Note: the PDK is modified. The flow below ran on IHP SG13G2 with a modified .lib file, in which the cells' delays, pin capacitances and power were randomly rescaled. The results are therefore not those of the original IHP SG13G2. The other PDK files (.lef, .gds, wire RC) are unchanged.

$ cat src/rtl/axis_labcontrol_master.sv
// AXI-Stream slave driving one timed LabControl write cycle (DIOA..DIOD) per accepted beat.
// Optional build macro AXIS_LABCONTROL_MASTER_IDLE_CLEAR_EN clears the bus on return to IDLE.
module axis_labcontrol_master #(
  parameter int S_AXIS_DATA_WIDTH = 32,
  parameter int SETUP_CYCLES      = 4,
  parameter int STROBE_CYCLES     = 4,
  parameter int HOLD_CYCLES       = 4,
  parameter int CNT_WIDTH         = 8
) (
  input  logic                         s_axis_aclk,
  input  logic                         s_axis_aresetn,
  input  logic [S_AXIS_DATA_WIDTH-1:0] s_axis_tdata,
  input  logic                         s_axis_tvalid,
  output logic                         s_axis_tready,
  output logic [7:0]                   DIOA,
  output logic [7:0]                   DIOB,
  output logic [7:0]                   DIOC,
  output logic [7:0]                   DIOD,
  output logic                         busy
);

  typedef enum logic [1:0] {
    ST_IDLE   = 2'd0,
    ST_SETUP  = 2'd1,
    ST_STROBE = 2'd2,
    ST_HOLD   = 2'd3
  } state_t;

  localparam logic [CNT_WIDTH-1:0] CNT_ZERO    = {CNT_WIDTH{1'b0}};
  localparam logic [CNT_WIDTH-1:0] CNT_ONE     = {{(CNT_WIDTH-1){1'b0}}, 1'b1};
  localparam logic [CNT_WIDTH-1:0] SETUP_LOAD  = CNT_WIDTH'(SETUP_CYCLES - 1);
  localparam logic [CNT_WIDTH-1:0] STROBE_LOAD = CNT_WIDTH'(STROBE_CYCLES - 1);
  localparam logic [CNT_WIDTH-1:0] HOLD_LOAD   = CNT_WIDTH'(HOLD_CYCLES - 1);

  state_t               state_r;
  logic [CNT_WIDTH-1:0] cnt_r;
  logic [7:0]           data_hi_r;
  logic [7:0]           data_lo_r;
  logic [7:0]           addr_r;
  logic [2:0]           sub_r;
  logic                 strobe_r;
  logic                 busy_r;
  logic                 ready_en_r;
  logic                 accept_s;
  logic                 cnt_done_s;

  // ready_en_r is low while reset is held, so tready drops asynchronously with reset
  assign s_axis_tready = (state_r == ST_IDLE) & ready_en_r;
  assign accept_s      = s_axis_tvalid & s_axis_tready;
  assign cnt_done_s    = (cnt_r == CNT_ZERO);

  assign DIOA = data_hi_r;
  assign DIOB = data_lo_r;
  assign DIOC = addr_r;
  assign DIOD = {3'b000, sub_r, 1'b0, strobe_r};
  assign busy = busy_r;

  generate
    if (S_AXIS_DATA_WIDTH > 27) begin : g_unused
      logic unused_tdata_s;
      assign unused_tdata_s = ^s_axis_tdata[S_AXIS_DATA_WIDTH-1:27];
    end
  endgenerate

  // Write-cycle sequencer: latches the beat, then times setup, strobe and hold phases
  always_ff @(posedge s_axis_aclk or negedge s_axis_aresetn) begin
    if (!s_axis_aresetn) begin
      state_r    <= ST_IDLE;
      cnt_r      <= CNT_ZERO;
      data_hi_r  <= 8'h00;
      data_lo_r  <= 8'h00;
      addr_r     <= 8'h00;
      sub_r      <= 3'b000;
      strobe_r   <= 1'b0;
      busy_r     <= 1'b0;
      ready_en_r <= 1'b0;
    end else begin
      ready_en_r <= 1'b1;
      case (state_r)
        ST_IDLE: begin
          strobe_r <= 1'b0;
          if (accept_s) begin
            data_hi_r <= s_axis_tdata[15:8];
            data_lo_r <= s_axis_tdata[7:0];
            addr_r    <= s_axis_tdata[23:16];
            sub_r     <= s_axis_tdata[26:24];
            cnt_r     <= SETUP_LOAD;
            busy_r    <= 1'b1;
            state_r   <= ST_SETUP;
          end else begin
            busy_r  <= 1'b0;
            state_r <= ST_IDLE;
          end
        end
        ST_SETUP: begin
          if (cnt_done_s) begin
            strobe_r <= 1'b1;
            cnt_r    <= STROBE_LOAD;
            state_r  <= ST_STROBE;
          end else begin
            cnt_r <= cnt_r - CNT_ONE;
          end
        end
        ST_STROBE: begin
          if (cnt_done_s) begin
            strobe_r <= 1'b0;
            cnt_r    <= HOLD_LOAD;
            state_r  <= ST_HOLD;
          end else begin
            cnt_r <= cnt_r - CNT_ONE;
          end
        end
        ST_HOLD: begin
          if (cnt_done_s) begin
            busy_r  <= 1'b0;
            state_r <= ST_IDLE;
`ifdef AXIS_LABCONTROL_MASTER_IDLE_CLEAR_EN
            data_hi_r <= 8'h00;
            data_lo_r <= 8'h00;
            addr_r    <= 8'h00;
            sub_r     <= 3'b000;
`else
            data_hi_r <= data_hi_r;
            data_lo_r <= data_lo_r;
            addr_r    <= addr_r;
            sub_r     <= sub_r;
`endif
          end else begin
            cnt_r <= cnt_r - CNT_ONE;
          end
        end
        default: begin
          strobe_r <= 1'b0;
          busy_r   <= 1'b0;
          cnt_r    <= CNT_ZERO;
          state_r  <= ST_IDLE;
        end
      endcase
    end
  end

endmodule

$ cat config.mk
export PLATFORM = ihp-sg13g2
export DESIGN_NAME = axis_labcontrol_master
export DESIGN_NICKNAME = d
export VERILOG_FILES = /design/src/rtl/axis_labcontrol_master.sv
export SDC_FILE = /design/constraint.sdc
export NUM_CORES = 1
export LEC_CHECK = 0
export BUFFER_PORTS_ARGS = -buffer_cell sg13g2_buf_2
export CORE_MARGIN = 25
export CORE_UTILIZATION = 35
export CTS_BUF_LIST = sg13g2_buf_8
export DETAILED_ROUTE_END_ITERATION = 10
export LIB_FILES = /design/modified/sg13g2_stdcell_typ_1p20V_25C.lib
export PLACE_DENSITY = 0.57
export SLEW_MARGIN = 20
export SYNTH_ARGS = -nofsm -noshare
export SYNTH_HDL_FRONTEND = slang
export SYNTH_SLANG_ARGS = --single-unit
$ cat constraint.sdc
create_clock -name s_axis_aclk -period 1.7 [get_ports s_axis_aclk]
set_clock_uncertainty 0.05 [all_clocks]
set_input_delay 0.085 -clock s_axis_aclk [delete_from_list [all_inputs] [get_ports s_axis_aclk]]
set_output_delay 0.085 -clock s_axis_aclk [all_outputs]
set_load 0.05 [all_outputs]
$ cat ihp-sg13g2_excerpts/config.mk
# Excerpt of ihp-sg13g2/config.mk
# The design's config.mk overrides what is set with ?=.
export DONT_USE_CELLS += \
sg13g2_lgcp_1 \
sg13g2_sighold \
sg13g2_slgcp_1 \
sg13g2_dfrbp_2
export IO_PLACER_V ?= Metal2
export IO_PLACER_H ?= Metal3
export CORE_MARGIN ?= 17.5
export PLACE_DENSITY ?= 0.65
export MIN_ROUTING_LAYER    ?= Metal2
export MAX_ROUTING_LAYER    ?= Metal5
$ cat ihp-sg13g2_excerpts/tech.lef
# Excerpt of ihp-sg13g2/lef/sg13g2_tech.lef
LAYER Metal1
  TYPE ROUTING ;
  DIRECTION HORIZONTAL ;
  PITCH 0.42 ;
  WIDTH 0.16 ;
END Metal1
LAYER Metal2
  TYPE ROUTING ;
  DIRECTION VERTICAL ;
  PITCH 0.48 ;
  WIDTH 0.20 ;
END Metal2
LAYER Metal3
  TYPE ROUTING ;
  DIRECTION HORIZONTAL ;
  PITCH 0.42 ;
  WIDTH 0.20 ;
END Metal3
LAYER Metal4
  TYPE ROUTING ;
  DIRECTION VERTICAL ;
  PITCH 0.48 ;
  WIDTH 0.20 ;
END Metal4
LAYER Metal5
  TYPE ROUTING ;
  DIRECTION HORIZONTAL ;
  PITCH 0.42 ;
  WIDTH 0.20 ;
END Metal5
# Excerpt of ihp-sg13g2/lef/sg13g2_stdcell.lef
SITE CoreSite
  CLASS CORE ;
  SIZE 0.48 BY 3.78 ;
END CoreSite
$ cat ihp-sg13g2_excerpts/setRC.tcl
# Excerpt of ihp-sg13g2/setRC.tcl
# Resistance in kohm and capacitance in pF, per um of wire. Final timing uses extracted values instead.
set_layer_rc -layer Metal2 -resistance 2.53519E-03 -capacitance 1.69121E-04
set_layer_rc -layer Metal3 -resistance 1.54329E-03 -capacitance 1.82832E-04
set_layer_rc -layer Metal4 -resistance 6.31424E-04 -capacitance 1.66454E-04
set_layer_rc -layer Metal5 -resistance 6.84051E-04 -capacitance 8.57431E-05
set_wire_rc -signal -resistance 2.07259E-03 -capacitance 1.73072E-04
set_wire_rc -clock -resistance 2.48603E-03 -capacitance 1.44812E-04
$ cat ihp-sg13g2_excerpts/modified/cells.lib
/* modified .lib: these are not the original PDK's values */
/* An excerpt, not the whole library; the values are the modified ones that the flow read. It holds,
   for a selection of cell families, the type with the most total area after synthesis of the first
   run. It also covers part of the worst setup path after synthesis of the first run. Some of that
   path's arcs have their delay table, with only the index points near the path's slews and loads.
   Where several tables fit an arc's edges, the slowest sets its delay; tables that set no delay on
   this path are left out. Further tables are examples, with their first few index points only.
   Everything else is left out. */
/* /design/modified/sg13g2_stdcell_typ_1p20V_25C.lib (modified) */
library (sg13g2_stdcell_typ_1p20V_25C) {
  delay_model : table_lookup;
  capacitive_load_unit (1,pf);
  leakage_power_unit : "1pW";
  time_unit : "1ns";
  voltage_unit : "1V";
  input_threshold_pct_fall : 50;
  input_threshold_pct_rise : 50;
  nom_voltage : 1.2;
  output_threshold_pct_fall : 50;
  output_threshold_pct_rise : 50;
  slew_lower_threshold_pct_fall : 20;
  slew_lower_threshold_pct_rise : 20;
  slew_upper_threshold_pct_fall : 80;
  slew_upper_threshold_pct_rise : 80;
  power_lut_template (POWER_7x7ds1) {
    variable_1 : input_transition_time;
    variable_2 : total_output_net_capacitance;
  }
  lu_table_template (TIMING_DELAY_7x7ds1) {
    variable_1 : input_net_transition;
    variable_2 : total_output_net_capacitance;
  }
  power_lut_template (passive_POWER_7x1ds1) {
    variable_1 : input_transition_time;
  }
  cell (sg13g2_a21o_1) {
    area : 12.7008;
    cell_leakage_power : 83.8969;
    pin (X) {
      direction : "output";
      function : "((A1*A2)+B1)";
      max_capacitance : 0.3;
      timing () {
        related_pin : "A1";
        timing_sense : positive_unate;
        timing_type : combinational;
        cell_rise (TIMING_DELAY_7x7ds1) {
          index_1 ("0.0186, 0.0966");
          index_2 ("0.001, 0.0234");
          values ( \
            "0.0936917, 0.175694", \
            "0.135306, 0.217452" \
          );
        }
      }
    }
    pin (A1) {
      direction : "input";
      capacitance : 0.00353285;
    }
    pin (A2) {
      direction : "input";
      capacitance : 0.00364954;
    }
    pin (B1) {
      direction : "input";
      capacitance : 0.00342112;
    }
  }
  cell (sg13g2_and2_1) {
    area : 9.072;
    cell_leakage_power : 71.5572;
    pin (X) {
      direction : "output";
      function : "(A*B)";
      max_capacitance : 0.3;
      timing () {
        related_pin : "A";
        timing_sense : positive_unate;
        timing_type : combinational;
        cell_rise (TIMING_DELAY_7x7ds1) {
          index_1 ("0.0186, 0.0966, 0.174");
          index_2 ("0.001, 0.0234");
          values ( \
            "0.0934795, 0.190466", \
            "0.138867, 0.237225", \
            "0.168652, 0.268175" \
          );
        }
      }
    }
    pin (A) {
      direction : "input";
      capacitance : 0.00335618;
    }
    pin (B) {
      direction : "input";
      capacitance : 0.00334768;
    }
  }
  cell (sg13g2_buf_16) {
    area : 45.36;
    cell_leakage_power : 789.672;
    pin (X) {
      direction : "output";
      function : "A";
      max_capacitance : 4.8;
      timing () {
        related_pin : "A";
        timing_sense : positive_unate;
        timing_type : combinational;
        cell_rise (TIMING_DELAY_7x7ds1) {
          index_1 ("0.0186, 0.0966, 0.174, 0.3294");
          index_2 ("0.001, 0.3744, 0.624");
          values ( \
            "0.101305, 0.235195, 0.314945", \
            "0.169434, 0.305485, 0.385067", \
            "0.213627, 0.353326, 0.432556", \
            "0.277893, 0.425298, 0.50389" \
          );
        }
      }
      internal_power () {
        related_pin : "A";
        rise_power (POWER_7x7ds1) {
          index_1 ("0.0186, 0.0966");
          index_2 ("0.001, 0.3744");
          values ( \
            "0.057133, 0.0635796", \
            "0.0562346, 0.0607091" \
          );
        }
      }
    }
    pin (A) {
      direction : "input";
      capacitance : 0.0165384;
    }
  }
  cell (sg13g2_buf_8) {
    area : 23.5872;
    pin (X) {
      direction : "output";
      function : "A";
      max_capacitance : 2.4;
      timing () {
        related_pin : "A";
        timing_sense : positive_unate;
        timing_type : combinational;
        cell_fall (TIMING_DELAY_7x7ds1) {
          index_1 ("0.0186, 0.0966, 0.174");
          index_2 ("0.001, 0.1872, 0.312");
          values ( \
            "0.114104, 0.232737, 0.297387", \
            "0.181358, 0.302181, 0.366939", \
            "0.226136, 0.350876, 0.415661" \
          );
        }
      }
    }
    pin (A) {
      direction : "input";
      capacitance : 0.00830881;
    }
  }
  cell (sg13g2_dfrbpq_1) {
    area : 48.9888;
    cell_leakage_power : 209.312;
    pin (Q) {
      direction : "output";
      function : "IQ";
      max_capacitance : 0.3;
      timing () {
        related_pin : "CLK";
        timing_sense : non_unate;
        timing_type : rising_edge;
        cell_fall (TIMING_DELAY_7x7ds1) {
          index_1 ("0.0186, 0.0966, 0.174");
          index_2 ("0.001, 0.0234");
          values ( \
            "0.192856, 0.261398", \
            "0.239868, 0.308566", \
            "0.271471, 0.340134" \
          );
        }
      }
    }
    pin (CLK) {
      direction : "input";
      capacitance : 0.00299125;
      internal_power () {
        rise_power (passive_POWER_7x1ds1) {
          index_1 ("0.0186, 0.0966");
          values ( \
            "0.0109363, 0.0105539" \
          );
        }
      }
    }
    pin (D) {
      direction : "input";
      capacitance : 0.00153319;
    }
    pin (RESET_B) {
      direction : "input";
      capacitance : 0.00549359;
    }
    ff (IQ,IQN) {
      clear : "RESET_B'";
      clocked_on : "CLK";
      next_state : "D";
    }
  }
  cell (sg13g2_inv_1) {
    area : 5.4432;
    cell_leakage_power : 36.5419;
    pin (Y) {
      direction : "output";
      function : "!(A)";
      max_capacitance : 0.3;
      timing () {
        related_pin : "A";
        timing_sense : negative_unate;
        timing_type : combinational;
        cell_rise (TIMING_DELAY_7x7ds1) {
          index_1 ("0.0186, 0.0966, 0.174");
          index_2 ("0.001, 0.0234, 0.039");
          values ( \
            "0.0257059, 0.106121, 0.160171", \
            "0.0497917, 0.159224, 0.215427", \
            "0.0618241, 0.201288, 0.264046" \
          );
        }
      }
    }
    pin (A) {
      direction : "input";
      capacitance : 0.00375636;
    }
  }
  cell (sg13g2_mux2_1) {
    area : 18.144;
    cell_leakage_power : 93.6088;
    pin (X) {
      direction : "output";
      function : "(!S*A0)+(S*A1)";
      max_capacitance : 0.3;
      timing () {
        related_pin : "S";
        timing_sense : negative_unate;
        timing_type : combinational;
        when : "(A0 * !A1)";
        cell_fall (TIMING_DELAY_7x7ds1) {
          index_1 ("0.0186, 0.0966, 0.174");
          index_2 ("0.001, 0.0234");
          values ( \
            "0.237018, 0.35001", \
            "0.294106, 0.406975", \
            "0.330485, 0.443152" \
          );
        }
      }
      internal_power () {
        related_pin : "S";
        rise_power (POWER_7x7ds1) {
          index_1 ("0.0186, 0.0966");
          index_2 ("0.001, 0.0234");
          values ( \
            "0.00916754, 0.00955194", \
            "0.00907528, 0.0094402" \
          );
        }
      }
    }
    pin (A0) {
      direction : "input";
      capacitance : 0.00330885;
    }
    pin (A1) {
      direction : "input";
      capacitance : 0.00343269;
    }
    pin (S) {
      direction : "input";
      capacitance : 0.00600987;
    }
  }
  cell (sg13g2_nand3_1) {
    area : 9.072;
    cell_leakage_power : 46.2079;
    pin (Y) {
      direction : "output";
      function : "!(A*B*C)";
      max_capacitance : 0.3;
      timing () {
        related_pin : "A";
        timing_sense : negative_unate;
        timing_type : combinational;
        cell_rise (TIMING_DELAY_7x7ds1) {
          index_1 ("0.0186, 0.0966");
          index_2 ("0.001, 0.0234, 0.039");
          values ( \
            "0.0409898, 0.14302, 0.212202", \
            "0.0788707, 0.211789, 0.283195" \
          );
        }
      }
    }
    pin (A) {
      direction : "input";
      capacitance : 0.00276458;
    }
    pin (B) {
      direction : "input";
      capacitance : 0.00288911;
    }
    pin (C) {
      direction : "input";
      capacitance : 0.00286;
    }
  }
  cell (sg13g2_nor2_1) {
    area : 7.2576;
    cell_leakage_power : 53.071;
    pin (Y) {
      direction : "output";
      function : "!(A+B)";
      max_capacitance : 0.3;
    }
    pin (A) {
      direction : "input";
      capacitance : 0.00343597;
    }
    pin (B) {
      direction : "input";
      capacitance : 0.00329854;
    }
  }
  cell (sg13g2_nor2_2) {
    area : 10.8864;
    pin (Y) {
      direction : "output";
      function : "!(A+B)";
      max_capacitance : 0.3;
      timing () {
        related_pin : "A";
        timing_sense : negative_unate;
        timing_type : combinational;
        cell_rise (TIMING_DELAY_7x7ds1) {
          index_1 ("0.0186, 0.0966");
          index_2 ("0.001, 0.0234");
          values ( \
            "0.0393946, 0.106203", \
            "0.0627281, 0.136898" \
          );
        }
      }
    }
    pin (A) {
      direction : "input";
      capacitance : 0.00655775;
    }
    pin (B) {
      direction : "input";
      capacitance : 0.00633288;
    }
  }
  cell (sg13g2_o21ai_1) {
    area : 9.072;
    cell_leakage_power : 46.8568;
    pin (Y) {
      direction : "output";
      function : "!((A1+A2)*B1)";
      max_capacitance : 0.3;
      timing () {
        related_pin : "A1";
        timing_sense : negative_unate;
        timing_type : combinational;
        cell_rise (TIMING_DELAY_7x7ds1) {
          index_1 ("0.0186, 0.0966, 0.174");
          index_2 ("0.001, 0.0234, 0.039");
          values ( \
            "0.0955833, 0.319787, 0.473307", \
            "0.136348, 0.366126, 0.520051", \
            "0.162854, 0.405784, 0.560273" \
          );
        }
      }
    }
    pin (A1) {
      direction : "input";
      capacitance : 0.00407958;
    }
    pin (A2) {
      direction : "input";
      capacitance : 0.00404213;
    }
    pin (B1) {
      direction : "input";
      capacitance : 0.00388365;
    }
  }
  cell (sg13g2_or2_1) {
    area : 9.072;
    pin (X) {
      direction : "output";
      function : "(A+B)";
      max_capacitance : 0.3;
      timing () {
        related_pin : "B";
        timing_sense : positive_unate;
        timing_type : combinational;
        cell_fall (TIMING_DELAY_7x7ds1) {
          index_1 ("0.0186, 0.0966, 0.174");
          index_2 ("0.001, 0.0234");
          values ( \
            "0.0877366, 0.153811", \
            "0.120337, 0.187293", \
            "0.143458, 0.21196" \
          );
        }
      }
    }
    pin (A) {
      direction : "input";
      capacitance : 0.00269094;
    }
    pin (B) {
      direction : "input";
      capacitance : 0.00250386;
    }
  }
  cell (sg13g2_or3_1) {
    area : 12.7008;
    cell_leakage_power : 53.6461;
    pin (X) {
      direction : "output";
      function : "(A+B+C)";
      max_capacitance : 0.3;
    }
    pin (A) {
      direction : "input";
      capacitance : 0.00282771;
    }
    pin (B) {
      direction : "input";
      capacitance : 0.00275512;
    }
    pin (C) {
      direction : "input";
      capacitance : 0.00261936;
    }
  }
  cell (sg13g2_tiehi) {
    area : 7.2576;
    cell_leakage_power : 40.6463;
    pin (L_HI) {
      direction : "output";
      function : "1";
    }
  }
  cell (sg13g2_xor2_1) {
    area : 14.5152;
    cell_leakage_power : 99.8012;
    pin (X) {
      direction : "output";
      function : "(A^B)";
      max_capacitance : 0.3;
      timing () {
        related_pin : "A";
        timing_sense : non_unate;
        timing_type : combinational;
        cell_rise (TIMING_DELAY_7x7ds1) {
          index_1 ("0.0186, 0.0966");
          index_2 ("0.001, 0.0234, 0.039");
          values ( \
            "0.0933747, 0.303161, 0.446842", \
            "0.13887, 0.35579, 0.499939" \
          );
        }
      }
    }
    pin (A) {
      direction : "input";
      capacitance : 0.00844555;
    }
    pin (B) {
      direction : "input";
      capacitance : 0.00754935;
    }
  }
}
(results with the modified .lib)
* Use of the excerpt's cells after synthesis of the first run
Instances and area:
- dfrbpq_1 | number 40, area 1959.6 um^2
- mux2_1 | number 21, area 381.0 um^2
- buf_16 | number 3, area 136.1 um^2
- o21ai_1 | number 9, area 81.6 um^2
- nor2_1 | number 10, area 72.6 um^2
- buf_8 | number 2, area 47.2 um^2
- a21o_1 | number 3, area 38.1 um^2
- xor2_1 | number 2, area 29.0 um^2
- and2_1 | number 3, area 27.2 um^2
- nand3_1 | number 3, area 27.2 um^2
- or3_1 | number 1, area 12.7 um^2
- nor2_2 | number 1, area 10.9 um^2
- or2_1 | number 1, area 9.1 um^2
- tiehi | number 1, area 7.3 um^2
- inv_1 | number 1, area 5.4 um^2
- other types (15) | number 35, area 406.4 um^2
- all cells | number 136, area 3251.4 um^2

* Worst setup path after synthesis of the first run, arc by arc
OpenSTA, ideal clock, no wires.
Launch: path type register to register, launch clock arrival 0.0000 ns
Arcs:
- dfrbpq_1 | timing arc CLK to Q, transitions rise to fall, input transition 0.0000 ns, output load 0.0082 pF, arc delay 0.2036 ns
- buf_8 | timing arc A to X, transitions fall to fall, input transition 0.0438 ns, output load 0.0339 pF, arc delay 0.1570 ns
- or2_1 | timing arc B to X, transitions fall to fall, input transition 0.0525 ns, output load 0.0082 pF, arc delay 0.1232 ns
- buf_8 | timing arc A to X, transitions fall to fall, input transition 0.0442 ns, output load 0.0344 pF, arc delay 0.1576 ns
- nor2_2 | timing arc A to Y, transitions fall to rise, input transition 0.0528 ns, output load 0.0168 pF, arc delay 0.0991 ns
- buf_16 | timing arc A to X, transitions rise to rise, input transition 0.0995 ns, output load 0.0760 pF, arc delay 0.1984 ns
- buf_16 | timing arc A to X, transitions rise to rise, input transition 0.0652 ns, output load 0.0606 pF, arc delay 0.1636 ns
- mux2_1 | timing arc S to X, transitions rise to fall, input transition 0.0560 ns, output load 0.0015 pF, arc delay 0.2671 ns
End of the path: arrival 1.3695 ns, required time 1.4826 ns, path slack 0.1131 ns

(results with the modified .lib)
==> results of run 1 <==
[layout make-up]
| class | count | share of cell area |
|---|---|---|
| multi-input combinational | 82 | 0.253 |
| clock buffer | 9 | 0.0515 |
| timing repair buffer | 83 | 0.209 |
| inverter | 1 | 0.00132 |
| sequential | 40 | 0.476 |
| tie | 5 | 0.00881 |
[repair_timing]
item                      in CTS  in global routing
hold buffers                   8                  1
gates resized for setup        0                  0
hold endpoints to repair       8                  1
[Yosys cell counts, types with 2 or more instances]
master and instances:
a21oi_1 3, nor2b_1 3, a221oi_1 2, nor3_1 2
o21ai_1 9, nand3_1 3, mux2_1 21, nand2_2 2
buf_16 3, and2_1 3, nor2_1 10, a21o_1 3
nor4_1 3, buf_1 5, buf_8 2, nand2_1 3
mux2_2 6, xor2_1 2, dfrbpq_1 40
[final timing paths]
check                                 from      end  cells past startpoint
max in group asynchronous   s_axis_aresetn  DIOA[0]                      2
min reg2reg                           busy     busy                      2
max reg2reg                     state_r[0]  DIOC[1]                      4
min                        s_axis_tdata[5]  DIOB[5]                      2
min in group asynchronous   s_axis_aresetn  DIOB[6]                      1
max                             state_r[0]  DIOC[1]                      4
[logic make-up after synthesis]
kind of cell,after synthesis
AOI/OAI and AO/OA,17
buffers and inverters,12
other,2
DFF,40
and+or+nand+nor,36
xor gates and xnor gates,2
muxes,27
[per-layer routing]
metal / wire length [um] / global-route usage / part of all wire
Metal5: 0 / 0 / 0
Metal4: 8 / 0 / 0.0013
Metal3: 2880 / 0.0715 / 0.45
Metal2: 3510 / 0.101 / 0.55
[power breakdown]
group,total [W],switching [W],internal (W)
Combinational,0.00110,0.000724,0.000380
Sequential,0.00182,0.000143,0.00168
Clock,0.000534,0.000234,0.000300
Total,0.00346,0.00110,0.00236
[metrics by stage]
| step | setup WS (ns) | instances | util | power [W] |
|---|---|---|---|---|
| floorplan | 0.113 | 139 | - | 0.00268 |
| global placement | 0.163 | 202 | 0.416 | 0.00292 |
| detailed placement | 0.131 | 202 | 0.416 | 0.00295 |
| CTS | 0.104 | 219 | 0.454 | 0.00350 |
| global route | 0.00582 | 220 | 0.456 | 0.00362 |
| finish | 0.131 | 220 | 0.456 | 0.00346 |
[flip-flops by register name, indices dropped and copies added, names as in the netlist]
signal      count
DIOB            8
DIOA            8
ready_en_r      1
sub_r           3
cnt_r           8
busy            1
strobe_r        1
state_r         2
DIOC            8
==> results.md, run 1 <==
* Total iterations of the first detailed-routing run at 4
* Initial antenna violation count at 0
* Simple-gate share of the synthesized area at 0.104
* CTS Buffer Depth at 2
* Crit path DAT at 1.71 ns
* Cells along the critical path: or2_1 -> nor2_2 -> buf_1 -> mux2_2
* Post-synth cell types at 30
* DRC violations left at 0
* Nature of the critical path endpoint: register
* Crit-path max cell delay at 0.40 ns
* Main combinational cell family by area after synthesis: multiplexers
* CTS Buf Count at 9
* Dpl cell area at 0.00376 mm2
* PD cells at 840 mW/mm2
* WL per Instance at 29.1 um
* Root buffer selected by CTS: buf_8
* Area fraction of the dominant cell type after synthesis at 0.603
* Via density at 5.52
* Fmax at 637 MHz
* Min Tclk post-route at 1.57 ns
* I/O pin cnt at 69
* Mux share of post-synthesis cell area at 0.154
* Final Hold Viols at 0
* Row cnt at 25
* Max-fanout violation count at 0
* Mapped Cells at 136
* Slew HR at 0.850
* Number of setup violations in the final report at 0
* Fin Hold WS at 0.0183 ns
* Gr usage total at 0.0423
* Fill cells at 523
* Hpwl dp at 5.16 mm
* CTS clk-pin slew, worst paths at 0.05 ns
* Syn Std Cell Area at 0.00325 mm2
* First-pass GRT wire length at 9.52 mm
* Area taken by multi-input logic gates at 0.00104 mm2
* I/O Buffers at 59
* Vias in the first global route at 1371
* Max VDD drop at 4070 uV
* CP Class: reg -> reg
* Leak at 225 nW
* Via count at 1214
* Status: finished, final reports clean
* Well tap count at 0
* Avg Cell Area, Syn at 23.9 um2
* Worst path top cell family by delay: multiplexers
* Worst skew pair latency at 0.34 ns
* RSZ-0062 raised after global routing: false
* Crit-path max FO at 6
* Max-Cap Viols at 0
* Die Y-Extent at 146 um
* Tightest Pin Transition at 0.375 ns
* Area leader, netlist: dfrbpq_1
* Dominant cells by area after synthesis: dfrbpq_1, mux2_1, buf_16
* Startpoint Class: register
* Die area at 0.0214 mm2
* Hold WC Path Type: in -> reg
* Layout net count at 257
* Post-synthesis sequential area ratio at 0.603
* ANT nets after route at 0
* Final Instance Area at 0.00412 mm2
* Post-CTS Setup Inserts at 0
* Critical path's slowest cell: mux2_2
* Final Cycle Share at 0.923
* Initial DRC Count at 26
* Initial Util at 0.360
* Share of cells above drive strength 1 at 0.386
* Die Width at 146 um
* Final WL at 6.40 mm
* CP required at 1.84 ns
* Setup TNS at 0 ns
* Post-synthesis xor/xnor area fraction at 0.00893
* Synth-to-Final Area Change at 26.7%
* Pin count of the biggest net entering global routing at 9
* Critical path buffer and inverter count at 1
* Synth Register Bits at 40
* H-tree levels at 3
* CTS tree: built
* Storage cell area at 0.00196 mm2
* Sink Count at 40
* Slew Limit Fails at 0
* Worst R2R Setup Slack at 0.13 ns
* Main synth FF type: dfrbpq_1
* Core area at 0.00903 mm2
* Yosys warns at 1
* Post-synthesis compound-gate area fraction at 0.0541
* Most common cell after layout, fill and taps aside: buf_2
* GP Congestion at 0.552
* Most frequent cells in the layout: buf_2, dfrbpq_1, mux2_1, buf_8, nor2_1
* Grt total ovfl at 0
* Diode count at 0
No activity file was read; power rests on OpenSTA's default activity.
==> run 2: changes to the inputs <==
--- a/config.mk
+++ b/config.mk
@@ -11,6 +11,7 @@
 export CTS_BUF_LIST = sg13g2_buf_8
 export DETAILED_ROUTE_END_ITERATION = 10
 export LIB_FILES = /design/modified/sg13g2_stdcell_typ_1p20V_25C.lib
+export MAX_ROUTING_LAYER = Metal4
 export PLACE_DENSITY = 0.57
 export SLEW_MARGIN = 20
 export SYNTH_ARGS = -nofsm -noshare
(results with the modified .lib)
==> results.md, run 2 (synthesized netlist as in run 1, its figures left out) <==
* Die Width at 146 um (unchanged)
* Gr usage total at 0.0588 (+0.0165)
* Setup TNS at 0 ns (unchanged)
* Number of setup violations in the final report at 0 (unchanged)
* Max-fanout violation count at 0 (unchanged)
* Reg2Reg Depth at 4 (unchanged)
* Worst skew pair latency at 0.34 ns (about the same)
* Synth-to-Final Area Change at 26.7% (unchanged)
* Fin Hold WS at 0.0183 ns (-0.0000339 ns)
* ANT nets after route at 0 (unchanged)
* Final WL at 6.41 mm (+0.25%)
* Layout net count at 257 (unchanged)
* GP Congestion at 0.687 (+25%)
* CTS Buf Count at 9 (unchanged)
* Max VDD drop at 4090 uV (+0.53%)
* CTS tree: built
* Hold-fix buffers, CTS at 8 (unchanged)
* Total iterations of the first detailed-routing run at 4 (unchanged)
* DRC violations left at 0 (unchanged)
* Status: finished, final reports clean
* Initial Util at 0.360 (unchanged)
* Leak at 225 nW (unchanged)
* PD cells at 841 mW/mm2 (about the same)
* Nature of the critical path endpoint: register
* Reg power frac at 0.527 (about the same)
* Final Instance Area at 0.00412 mm2 (unchanged)
* Worst R2R Setup Slack at 0.13 ns (about the same)
* Final Hold Viols at 0 (unchanged)
* Initial DRC Count at 37 (+42%)
* Clock power frac at 0.154 (about the same)
* CP Class: reg -> reg
* Most frequent cells in the layout: buf_2, dfrbpq_1, mux2_1, buf_8, nor2_1
* Post-cts gate resize count at 0 (unchanged)
* Final Cycle Share at 0.923 (about the same)
* Pin count of the biggest net entering global routing at 9 (unchanged)
* Diode count at 0 (unchanged)
* Hpwl dp at 5.16 mm (unchanged)
* Die Y-Extent at 146 um (unchanged)
* Share of cells above drive strength 1 at 0.386 (unchanged)
* Via density at 5.58 (+1.1%)
* H-tree levels at 3 (unchanged)
* Int Power at 0.00236 W (about the same)
* WHS Path Cells at 2 (unchanged)
* Crit path DAT at 1.70 ns (about the same)
* Via count at 1227 (+1.1%)
* Tightest Pin Transition at 0.377 ns (+0.00149 ns)
* Die area at 0.0214 mm2 (unchanged)
* Hold WC Path Type: in -> reg
* CP required at 1.84 ns (about the same)
* I/O pin cnt at 69 (unchanged)
* Psw at 0.00110 W (+0.26%)
* Comb pwr share at 0.319 (about the same)
* Slew Limit Fails at 0 (unchanged)
* Well tap count at 0 (unchanged)
* WL per Instance at 29.1 um (+0.25%)
* I/O Buffers at 59 (unchanged)
* Most common cell after layout, fill and taps aside: buf_2
* Initial antenna violation count at 0 (unchanged)
* Min Tclk post-route at 1.57 ns (-0.000378 ns)
* Post-CTS Setup Inserts at 0 (unchanged)
* Max-Cap Viols at 0 (unchanged)
* Final total power at 0.00346 W (about the same)
* CTS Buffer Depth at 2 (unchanged)
* Grt total ovfl at 0 (unchanged)
* Core area at 0.00903 mm2 (unchanged)
* Root buffer selected by CTS: buf_8
* RSZ-0062 raised after global routing: false
* Vias in the first global route at 1378 (+0.51%)
* CTS clk-pin slew, worst paths at 0.05 ns (about the same)
* Sw Ratio at 0.319 (+0.000547)
* Startpoint Class: register
* Slew HR at 0.850 (about the same)
* Fmax at 637 MHz (about the same)
* Crit-path max FO at 8 (+2)
* Dpl cell area at 0.00376 mm2 (unchanged)
* First-pass GRT wire length at 9.56 mm (+0.45%)
* Sink Count at 40 (unchanged)
* Row cnt at 25 (unchanged)
==> run 2: final cells by class <==
cell class | count | area [um2]
fillers | 523 | 4910
flip-flops and latches | 40 | 1960
multi-input cells | 82 | 1040
repair buffers | 83 | 862
clock buffers | 9 | 212
tie cells | 5 | 36.3
inverters | 1 | 5.44
==> run 2: final timing paths <==
| check | startpoint | end |
|---|---|---|
| max in group asynchronous | s_axis_aresetn | DIOA[0] |
| min in group asynchronous | s_axis_aresetn | DIOB[6] |
| min | s_axis_tdata[6] | DIOB[6] |
| max | state_r[0] | DIOA[6] |
| min reg2reg | busy | busy |
| max reg2reg | state_r[0] | DIOA[6] |
==> run 2: worst max-delay path: stages (launching register included) <==
cell and delay [ns]:
dfrbpq_1 0.27, or2_1 0.15, nor2_2 0.20, buf_2 0.39, mux2_1 0.36
==> run 2: per-stage QoR <==
step / setup WS, ns / utilization / std cells
2_1_floorplan: 0.113 / - / 139
3_3_place_gp: 0.163 / 0.416 / 202
3_5_place_dp: 0.131 / 0.416 / 202
4_1_cts: 0.104 / 0.454 / 219
5_1_grt: 0.00582 / 0.456 / 220
6_report: 0.131 / 0.456 / 220
==> run 2: power by group through the flow <==
stage | Clock [W] | Combinational, W | Sequential, W
6_report | 0.000534 | 0.00110 | 0.00182
4_1_cts | 0.000554 | 0.00111 | 0.00183
3_5_place_dp | 0 | 0.00111 | 0.00184
5_1_grt | 0.000585 | 0.00118 | 0.00186
3_3_place_gp | 0 | 0.00108 | 0.00183
2_1_floorplan | 0 | 0.000511 | 0.00217
==> run 2: metal layers <==
metal / up-vias / global-route usage / routed length, um / part of all wire
Metal1: 670 / - / - / -
Metal2: 553 / 0.101 / 3520 / 0.55
Metal3: 4 / 0.0712 / 2880 / 0.45
Metal4: 0 / 0 / 8 / 0.0012
Metal5: - / - / 0 / 0
